[config.mk]
export PLATFORM = asap7
export DESIGN_NAME = band_mixer_flat
export DESIGN_NICKNAME = d
export VERILOG_FILES = /design/src/rtl/band_mixer_if.sv /design/src/rtl/band_mixer.sv /design/src/flat_wrapper.sv
export SDC_FILE = /design/constraint.sdc
export NUM_CORES = 1
export LEC_CHECK = 0
export BUFFER_PORTS_ARGS = -buffer_cell BUFx4_ASAP7_75t_R
export CAP_MARGIN = 20
export CORE_MARGIN = 1.5
export CORE_UTILIZATION = 30
export CORNER = TC
export CTS_BUF_LIST = BUFx4_ASAP7_75t_R BUFx8_ASAP7_75t_R BUFx16f_ASAP7_75t_R
export DETAILED_ROUTE_END_ITERATION = 6
export PLACE_DENSITY = 0.47
export SYNTH_ARGS = -nofsm -noshare
export SYNTH_HDL_FRONTEND = slang
export SYNTH_SLANG_ARGS = --single-unit
[constraint.sdc]
# times in ps, capacitances in fF
create_clock -name clk -period 1230 [get_ports clk]
set_input_delay 184.5 -clock clk [delete_from_list [all_inputs] [get_ports clk]]
set_output_delay 184.5 -clock clk [all_outputs]
set_load 1 [all_outputs]
[src/rtl/band_mixer_if.sv]
// Band-bank input bus and mixed-sample valid/ready output stream of band_mixer.
// master = mixer side (consumes bank samples, produces the stream); slave = its peers.
interface band_mixer_if #(
  parameter int NUMBER_OF_FILTERS = 8,
  parameter int FILTER_OUT_BITS   = 16,
  parameter int MIX_OUT_BITS      = 16
);
  logic                                         phase_min;
  logic [NUMBER_OF_FILTERS*FILTER_OUT_BITS-1:0] filtered_outs;
  logic [NUMBER_OF_FILTERS-1:0]                 band_mask;
  logic [MIX_OUT_BITS-1:0]                      mix_data;
  logic                                         mix_valid;
  logic                                         mix_ready;

  modport master (
    input  phase_min, filtered_outs, band_mask, mix_ready,
    output mix_data, mix_valid
  );

  modport slave (
    output phase_min, filtered_outs, band_mask, mix_ready,
    input  mix_data, mix_valid
  );
endinterface

[src/rtl/band_mixer.sv]
// Sequential masked band summer with saturation, feeding a small FIFO; capture-to-write 10 enabled cycles.
// Backpressure: mix_ready pops the FIFO; a full FIFO drops the new sample. BAND_MIXER_CLIP_CNT_EN adds clip_count.
module band_mixer #(
  parameter int NUMBER_OF_FILTERS = 8,
  parameter int FILTER_OUT_BITS   = 16,
  parameter int MIX_OUT_BITS      = 16,
  parameter int FIFO_DEPTH        = 4
) (
  input  logic               clk,
  input  logic               rst,
  input  logic               clk_enable,
  band_mixer_if.master       bus,
  output logic               overrun,
  output logic [7:0]         drop_count
`ifdef BAND_MIXER_CLIP_CNT_EN
  ,
  output logic [15:0]        clip_count
`endif
);
  localparam int ACC_BITS = FILTER_OUT_BITS + $clog2(NUMBER_OF_FILTERS) + 1;
  localparam int IDX_W    = $clog2(NUMBER_OF_FILTERS);
  localparam int PTR_W    = $clog2(FIFO_DEPTH);
  localparam logic signed [ACC_BITS-1:0] SAT_MAX = ACC_BITS'((64'sd1 <<< (MIX_OUT_BITS-1)) - 64'sd1);
  localparam logic signed [ACC_BITS-1:0] SAT_MIN = ~SAT_MAX;

  typedef enum logic [1:0] {IDLE, ACCUM, SAT, PUSH} state_t;
  state_t state, state_n;

  logic signed [FILTER_OUT_BITS-1:0] band_q [NUMBER_OF_FILTERS];
  logic [NUMBER_OF_FILTERS-1:0]      mask_q;
  logic [IDX_W-1:0]                  idx;
  logic signed [ACC_BITS-1:0]        acc;
  logic signed [ACC_BITS-1:0]        addend;
  logic [MIX_OUT_BITS-1:0]           res;
  logic                              clamp_hi, clamp_lo;

  logic [MIX_OUT_BITS-1:0] mem [FIFO_DEPTH];
  logic [PTR_W-1:0]        wr_ptr, rd_ptr;
  logic [PTR_W:0]          count;
  logic [MIX_OUT_BITS-1:0] last_q;
  logic                    push_req, push, pop, full;

  always_ff @(posedge clk or negedge rst) begin
    if (!rst)            state <= IDLE;
    else if (clk_enable) state <= state_n;
  end

  always_comb begin
    state_n = state;
    case (state)
      IDLE:    if (bus.phase_min) state_n = ACCUM;
      ACCUM:   if (idx == IDX_W'(NUMBER_OF_FILTERS-1)) state_n = SAT;
      SAT:     state_n = PUSH;
      PUSH:    state_n = IDLE;
      default: state_n = IDLE;
    endcase
  end

  assign addend   = mask_q[idx] ? {{(ACC_BITS-FILTER_OUT_BITS){band_q[idx][FILTER_OUT_BITS-1]}}, band_q[idx]}
                                : '0;
  assign clamp_hi = acc > SAT_MAX;
  assign clamp_lo = acc < SAT_MIN;

  always_ff @(posedge clk or negedge rst) begin
    if (!rst) begin
      for (int i = 0; i < NUMBER_OF_FILTERS; i++) band_q[i] <= '0;
      mask_q <= '0;
      idx    <= '0;
      acc    <= '0;
      res    <= '0;
    end else if (clk_enable) begin
      case (state)
        IDLE: if (bus.phase_min) begin
          // Snapshot the whole bank so later input/mask changes cannot leak into this sum.
          for (int i = 0; i < NUMBER_OF_FILTERS; i++)
            band_q[i] <= bus.filtered_outs[i*FILTER_OUT_BITS +: FILTER_OUT_BITS];
          mask_q <= bus.band_mask;
          acc    <= '0;
          idx    <= '0;
        end
        ACCUM: begin
          acc <= acc + addend;
          idx <= idx + 1'b1;
        end
        SAT: res <= clamp_hi ? SAT_MAX[MIX_OUT_BITS-1:0] :
                    clamp_lo ? SAT_MIN[MIX_OUT_BITS-1:0] : acc[MIX_OUT_BITS-1:0];
        default: ;
      endcase
    end
  end

  // Pop runs regardless of clk_enable so the serializer never stalls on a bank freeze.
  assign pop      = (count != '0) && bus.mix_ready;
  assign full     = count == (PTR_W+1)'(FIFO_DEPTH);
  assign push_req = clk_enable && (state == PUSH);
  assign push     = push_req && (!full || pop);

  always_ff @(posedge clk or negedge rst) begin
    if (!rst) begin
      for (int i = 0; i < FIFO_DEPTH; i++) mem[i] <= '0;
      wr_ptr <= '0;
      rd_ptr <= '0;
      count  <= '0;
      last_q <= '0;
    end else begin
      if (push) begin
        mem[wr_ptr] <= res;
        wr_ptr      <= wr_ptr + 1'b1;
      end
      if (pop) begin
        last_q <= mem[rd_ptr];
        rd_ptr <= rd_ptr + 1'b1;
      end
      if (push && !pop)      count <= count + 1'b1;
      else if (!push && pop) count <= count - 1'b1;
    end
  end

  assign bus.mix_valid = count != '0;
  assign bus.mix_data  = bus.mix_valid ? mem[rd_ptr] : last_q;

  always_ff @(posedge clk or negedge rst) begin
    if (!rst) begin
      overrun    <= 1'b0;
      drop_count <= '0;
    end else begin
      if (bus.phase_min && state != IDLE)          overrun    <= 1'b1;
      if (push_req && !push && drop_count != 8'hFF) drop_count <= drop_count + 1'b1;
    end
  end

`ifdef BAND_MIXER_CLIP_CNT_EN
  always_ff @(posedge clk or negedge rst) begin
    if (!rst)
      clip_count <= '0;
    else if (clk_enable && state == SAT && (clamp_hi || clamp_lo) && clip_count != 16'hFFFF)
      clip_count <= clip_count + 1'b1;
  end
`endif
endmodule
[src/flat_wrapper.sv]
// flat-port wrapper written by rule: the top's interface ports become plain ports
module band_mixer_flat 
#(
  parameter int NUMBER_OF_FILTERS = 8,
  parameter int FILTER_OUT_BITS   = 16,
  parameter int MIX_OUT_BITS      = 16,
  parameter int FIFO_DEPTH        = 4
)
  (clk, rst, clk_enable, overrun, drop_count, bus_phase_min, bus_filtered_outs, bus_band_mask, bus_mix_ready, bus_mix_data, bus_mix_valid);
  band_mixer_if #(.NUMBER_OF_FILTERS(NUMBER_OF_FILTERS), .FILTER_OUT_BITS(FILTER_OUT_BITS), .MIX_OUT_BITS(MIX_OUT_BITS)) bus_i ();
  input  logic clk;
  input  logic rst;
  input  logic clk_enable;
  output logic overrun;
  output logic [7:0] drop_count;
  input wire logic [$bits(bus_i.phase_min)-1:0] bus_phase_min;
  input wire logic [$bits(bus_i.filtered_outs)-1:0] bus_filtered_outs;
  input wire logic [$bits(bus_i.band_mask)-1:0] bus_band_mask;
  input wire logic [$bits(bus_i.mix_ready)-1:0] bus_mix_ready;
  output wire logic [$bits(bus_i.mix_data)-1:0] bus_mix_data;
  output wire logic [$bits(bus_i.mix_valid)-1:0] bus_mix_valid;
  assign bus_i.phase_min = bus_phase_min;
  assign bus_i.filtered_outs = bus_filtered_outs;
  assign bus_i.band_mask = bus_band_mask;
  assign bus_i.mix_ready = bus_mix_ready;
  assign bus_mix_data = bus_i.mix_data;
  assign bus_mix_valid = bus_i.mix_valid;
  band_mixer #(.NUMBER_OF_FILTERS(NUMBER_OF_FILTERS), .FILTER_OUT_BITS(FILTER_OUT_BITS), .MIX_OUT_BITS(MIX_OUT_BITS), .FIFO_DEPTH(FIFO_DEPTH)) u_core (.clk(clk), .rst(rst), .clk_enable(clk_enable), .bus(bus_i), .overrun(overrun), .drop_count(drop_count));
endmodule
==> results.cfg, run 1 <==
[run_status]
status = finished, final reports clean

[routing]
drc = 0
wirelength_mm = 5.22
drtIter0Drc = 484
viasPerCell = 6.82
antenna_left = 0
via_count = 14933
routedWlPerCell_microns = 2.38
first_pass_iters = 4

[layout]
drive_above_1_share = 0.277
antenna_cells = 0
fillCellCount = 3612
postLayoutCellArea_sq_um = 260
fin_nets = 2071
areaGrowthSynthToFinish_pct = 16.4
finalNonFillerCells = 2191
final_cell_mix = DFFASRHQNx1 (273), TIEHIx1 (273), AO21x1 (226)

[worst_hold_path]
holdPathStages = 1
hold_class = reg -> reg

[clocking]
clockRootBuffer = BUFx8
holdBufCountCts = 0
path_clk_slew_ps = 17
htreeDepth = 1
cts_setup_buffers = 0
cts_inserted_buffers = 18
cts-resized-gates = 0
tritoncts = built
cts_num_sinks = 273
cts.path.max_buffers = 3
clk_latency_ps = 95

[critical_path]
ff2ff_path_depth = 15
cp_slowest_cell = INVx2
critPathMaxStageDelay_ps = 109
start_kind = flip-flop
path_cells = BUFx3 -> INVx2 -> AO211x2 -> OA211x2 -> AO211x2 -> OR2x2 -> FAx1 -> AND4x1 -> OR4x1 -> OA211x2 -> OA21x2 -> AO21x1 -> AO21x1 -> XOR2x2 -> AO32x1
cp.required_ps = 1294
path_max_fanout = 59
critical_path_class = reg -> reg
end_kind = flip-flop
critPathArrivalTime_ps = 772

[synth]
ys.flop_type = DFFASRHQNx1
synth_top_area_cell = DFFASRHQNx1
syn-cell-area_sq_um = 223
synthArstFlopShare = 1.00
synth.yosys.seq_area_share = 0.464
syn_inst = 1565
yosys.area.top_type_share = 0.464
synth_seq_cells = 273
avgSynthCellArea_sq_um = 0.143
synthTopCellsByArea = DFFASRHQNx1 (46%), AO21x1 (8.9%), NOR2x1 (6.7%)
ys_warn_count = 1
synth_cell_type_count = 43

[timing]
max_freq_mhz = 1410
tns_ps = 0
min_period_over_period = 0.575
setup_ws_ps = 523
rsz0062_at_grt = false
min_period_ps = 707
relSlewSlack = 0.0283
tightest_slew_ps = 311
setup_viol = 0
drv_slew = 0
skew_ps = 14.0
finalHoldViolations = 0

[die]
start_util = 0.304
core_sq_um = 735
dieArea_sq_um = 917
die_w_microns = 30.3
num_rows = 100
ios = 167
die_y_microns = 30.3

[grt]
grt_pass1_vias = 13582
grt_use_total = 0.0666
grt_max_degree = 139
grt-ovfl-total = 0
grt_pass1_wl_mm = 7.95

[power_and_ir_drop]
vdd_ir_drop_max_v = 0.00301
power_switching_w = 0.000643
cellLeakagePower_nw = 175
sw_frac_of_total = 0.387
p_comb_frac = 0.534
pwr_density_cell_mw_per_mm2 = 6390
p_clk_frac = 0.125
power_frac_seq = 0.341
intPower_w = 0.00102

[placement]
placedCellCount = 2159
gp_congestion = 0.545
hpwl_mm = 3.70
place_ws_ps = 529
dpl_cell_area_sq_um = 253
portBuffers = 166

[flow_run]
drv_cap = 0
[final cells by class]
cell class              instances  area (sq um)  share of cell area
repair buffers                179          18.7              0.0721
inverters                     124          5.45              0.0210
clock inverters                 6         0.452             0.00174
multi-input cells            1060           106               0.408
flip-flops and latches        273           103               0.398
tie cells                     273          11.9              0.0460
clock buffers                  25          6.42              0.0247
well taps                     251          7.32              0.0282
[power by group through the flow]
stage	sequential (W)	combinational, W	clock (W)
2_1_floorplan	0.000542	0.000791	0
3_3_place_gp	0.000575	0.000885	0
3_5_place_dp	0.000575	0.000888	0
4_1_cts	0.000569	0.000890	0.000213
5_1_grt	0.000578	0.000936	0.000221
6_report	0.000567	0.000887	0.000207
[cells by family (layout without fill, tap and decap cells)]
logic type	after synthesis	in the layout	share of synthesized area
adders and majority gates	6	6	0.00385
and+or+nand+nor	510	510	0.203
AOI/OAI and AO/OA	502	502	0.238
DFF	273	273	0.464
xor gates and xnor gates	42	42	0.0302
other	1	273	0.000196
buffers and inverters	231	334	0.0614
[worst max-delay path, delay by kind of cell (launching register included)]
family,cells,cell delay (ps)
AOI/OAI and AO/OA,8,265
buffers and inverters,2,161
and+or+nand+nor,3,94
DFF,1,56
adders and majority gates,1,34
xor gates and xnor gates,1,33
[layer usage]
layer  wire length [microns]  GRT usage  vias up
M7                         0          0        -
M6                         0          0        0
M5                       147     0.0124        0
M4                       333     0.0182       97
M3                      2500      0.132      537
M2                      2240      0.163     8587
M1                         -          -     5712
[metrics by stage]
step | hold WS [ps] | power, W | utilization
floorplan | 56.1 | 0.00133 | -
global placement | 59.6 | 0.00146 | 0.344
detailed placement | 60.1 | 0.00146 | 0.344
CTS | 59.8 | 0.00167 | 0.353
global route | 60.9 | 0.00173 | 0.354
finish | 59.1 | 0.00166 | 0.354
[path summary, 6_finish.rpt]
| kind | from | slack, ps | endpoint |
|---|---|---|---|
| min reg2reg | u_core.mem[41] | 59 | u_core.mem[41] |
| max | u_core.idx[1] | 523 | u_core.acc[14] |
| max in group asynchronous | rst | 904 | u_core.band_q[100] |
| max reg2reg | u_core.idx[1] | 523 | u_core.acc[14] |
| min | u_core.mem[41] | 59 | u_core.mem[41] |
| min in group asynchronous | rst | 97 | u_core.last_q[9] |
[flip-flops by register name, summed over array words and instances, names as in the netlist]
name	cells
u_core.mem	64
u_core.res	16
u_core.acc	20
u_core.last_q	16
u_core.wr_ptr	2
u_core.idx	3
u_core.mask_q	8
u_core.rd_ptr	2
u_core.state	2
u_core.count	3
u_core.band_q	128
u_core.drop_count	8
u_core.overrun	1
[synth_stat cells, types with 2 or more instances]
master	count
NAND2x1	144
AO32x1	15
AO31x2	2
BUFx2	93
AO21x1	226
OA33x2	2
BUFx6f	4
MAJx2	5
OR3x1	39
DFFASRHQNx1	273
BUFx3	9
AND4x1	8
AOI21x1	43
OR5x1	2
OR4x1	4
OAI22x1	3
NAND3x1	3
INVx1	123
OA21x2	81
OA211x2	77
AO221x1	4
AND2x2	84
XOR2x2	9
OAI21x1	25
AO211x2	9
AND5x1	4
AOI211x1	6
NOR2x1	171
AO33x2	3
XNOR2x2	33
AND3x1	34
OR2x2	16
(Power assumes the default switching activity.)
==> run 2, diff against run 1 <==
==> constraint.sdc (replaced) <==
# times in ps, capacitances in fF
create_clock -name clk -period 740 [get_ports clk]
set_input_delay 111 -clock clk [delete_from_list [all_inputs] [get_ports clk]]
set_output_delay 111 -clock clk [all_outputs]
set_load 1 [all_outputs]
==> results.cfg, run 2 (synthesis gave the netlist of run 1 again) <==
[layout]
antenna_cells = 0
final_cell_mix = DFFASRHQNx1 (273), TIEHIx1 (273), AO21x1 (226)
top_regs = u_core.band_q (128), u_core.mem (64), u_core.acc (20)
top_register = u_core.band_q
largest_reg_flops = 128
areaGrowthSynthToFinish_pct = 16.7
fin_nets = 2078
drive_above_1_share = 0.279

[power_and_ir_drop]
fin_total_pwr_w = 0.00277
vdd_ir_drop_max_v = 0.00432
cellLeakagePower_nw = 176
pwr_density_cell_mw_per_mm2 = 10600

[routing]
routedWlPerCell_microns = 2.41
drc = 0
antenna_left = 0
wirelength_mm = 5.31
viasPerCell = 6.88
first_pass_iters = 4
via_count = 15131
drtIter0Drc = 402

[flow_run]
drv_cap = 0

[timing]
min_period_over_period = 0.816
rsz0062_at_grt = false
tns_ps = 0
tightest_slew_ps = 339
min_period_ps = 604
relSlewSlack = -0.0591
drv_slew = 33
skew_ps = 9.96
hold_ws_ps = 29.0
finalHoldViolations = 0
setup_viol = 0
max_freq_mhz = 1660

[critical_path]
regToRegStartpoint = u_core.idx[1]
critPathMaxStageDelay_ps = 68
worst-path-buf-inv = 1
cp.required_ps = 807
critical_path_class = reg -> reg
r2r_setup_slack_ps = 136
path_max_fanout = 58
end_kind = flip-flop
rr_endpoint = u_core.acc[14]
critPathArrivalTime_ps = 671
cp_slowest_cell = DFFASRHQNx1
cp_top_family = compound AO/OA/AOI/OAI gates
path_cells = BUFx6f -> AND2x2 -> OA211x2 -> AOI21x1 -> AND2x2 -> OR3x1 -> FAx1 -> AND4x1 -> OR4x1 -> OA211x2 -> OA21x2 -> AO21x1 -> AO21x1 -> XOR2x2 -> AO32x1
start_kind = flip-flop
ff2ff_path_depth = 15

[clocking]
cts.path.max_buffers = 3
cts_num_sinks = 273
cts_inserted_buffers = 18
path_clk_slew_ps = 16
holdBufCountCts = 0
clockRootBuffer = BUFx8
tritoncts = built
cts_setup_buffers = 0
htreeDepth = 1
cts-resized-gates = 0
clk_latency_ps = 91

[grt]
grt_pass1_wl_mm = 8.06
grt_use_total = 0.0676
grt_pass1_vias = 13575
grt_max_degree = 113
grt-ovfl-total = 0

[worst_hold_path]
hold_class = in -> async

[die]
core_sq_um = 735
die_y_microns = 30.3
start_util = 0.304
num_rows = 100
dieArea_sq_um = 917
die_w_microns = 30.3
ios = 167

[placement]
portBuffers = 166
hpwl_mm = 3.86
gp_congestion = 0.549

[run_status]
status = complete, but fails checks
failed_checks = max-slew violations
run 2: cell types whose count changed in the layout (fill, tap and decap cells not counted), sizes merged:
cell | previous run | this run
INV | 130 | 133
BUF | 204 | 208
run 2: layer usage:
metal | track usage | vias up | wire, microns | share of wire
M7 | 0 | - | 0 | 0
M6 | 0 | 0 | 0 | 0
M5 | 0.0134 | 0 | 159 | 0.030
M4 | 0.0189 | 105 | 343 | 0.065
M3 | 0.135 | 588 | 2560 | 0.48
M2 | 0.163 | 8713 | 2250 | 0.42
M1 | - | 5725 | - | -
run 2: power breakdown:
part	total, W	switching, W	leakage, nW	internal (W)
combinational	0.00149	0.000716	118	0.000774
clock	0.000343	0.000165	10.2	0.000178
sequential	0.000938	0.000202	47.9	0.000736
total	0.00277	0.00108	176	0.00169
run 2: how the worst max path moves through the flow:
stage	cells past startpoint	from	slack [ps]	endpoint
global placement	14	u_core.idx[2]	155	u_core.acc[14]
CTS	14	u_core.idx[2]	144	u_core.acc[14]
global route	13	u_core.idx[2]	124	u_core.acc[19]
floorplan	15	u_core.idx[1]	217	u_core.acc[14]
detailed placement	14	u_core.idx[2]	147	u_core.acc[14]
finish	15	u_core.idx[1]	136	u_core.acc[14]
run 2: final cells by class:
cell class              instances  area [sq um]
fillers                      3597           474
multi-input cells            1060           106
flip-flops and latches        273           103
repair buffers                186          19.5
tie cells                     273          11.9
well taps                     251          7.32
clock buffers                  22          6.11
inverters                     124          5.45
clock inverters                 9         0.685
run 2: through the flow:
step	cell area, sq um	worst slack (ps)	util	std cells
floorplan	235	217	-	1837
global placement	254	155	0.345	2167
detailed placement	254	147	0.345	2167
CTS	260	144	0.354	2198
global route	260	124	0.354	2198
finish	260	136	0.354	2198
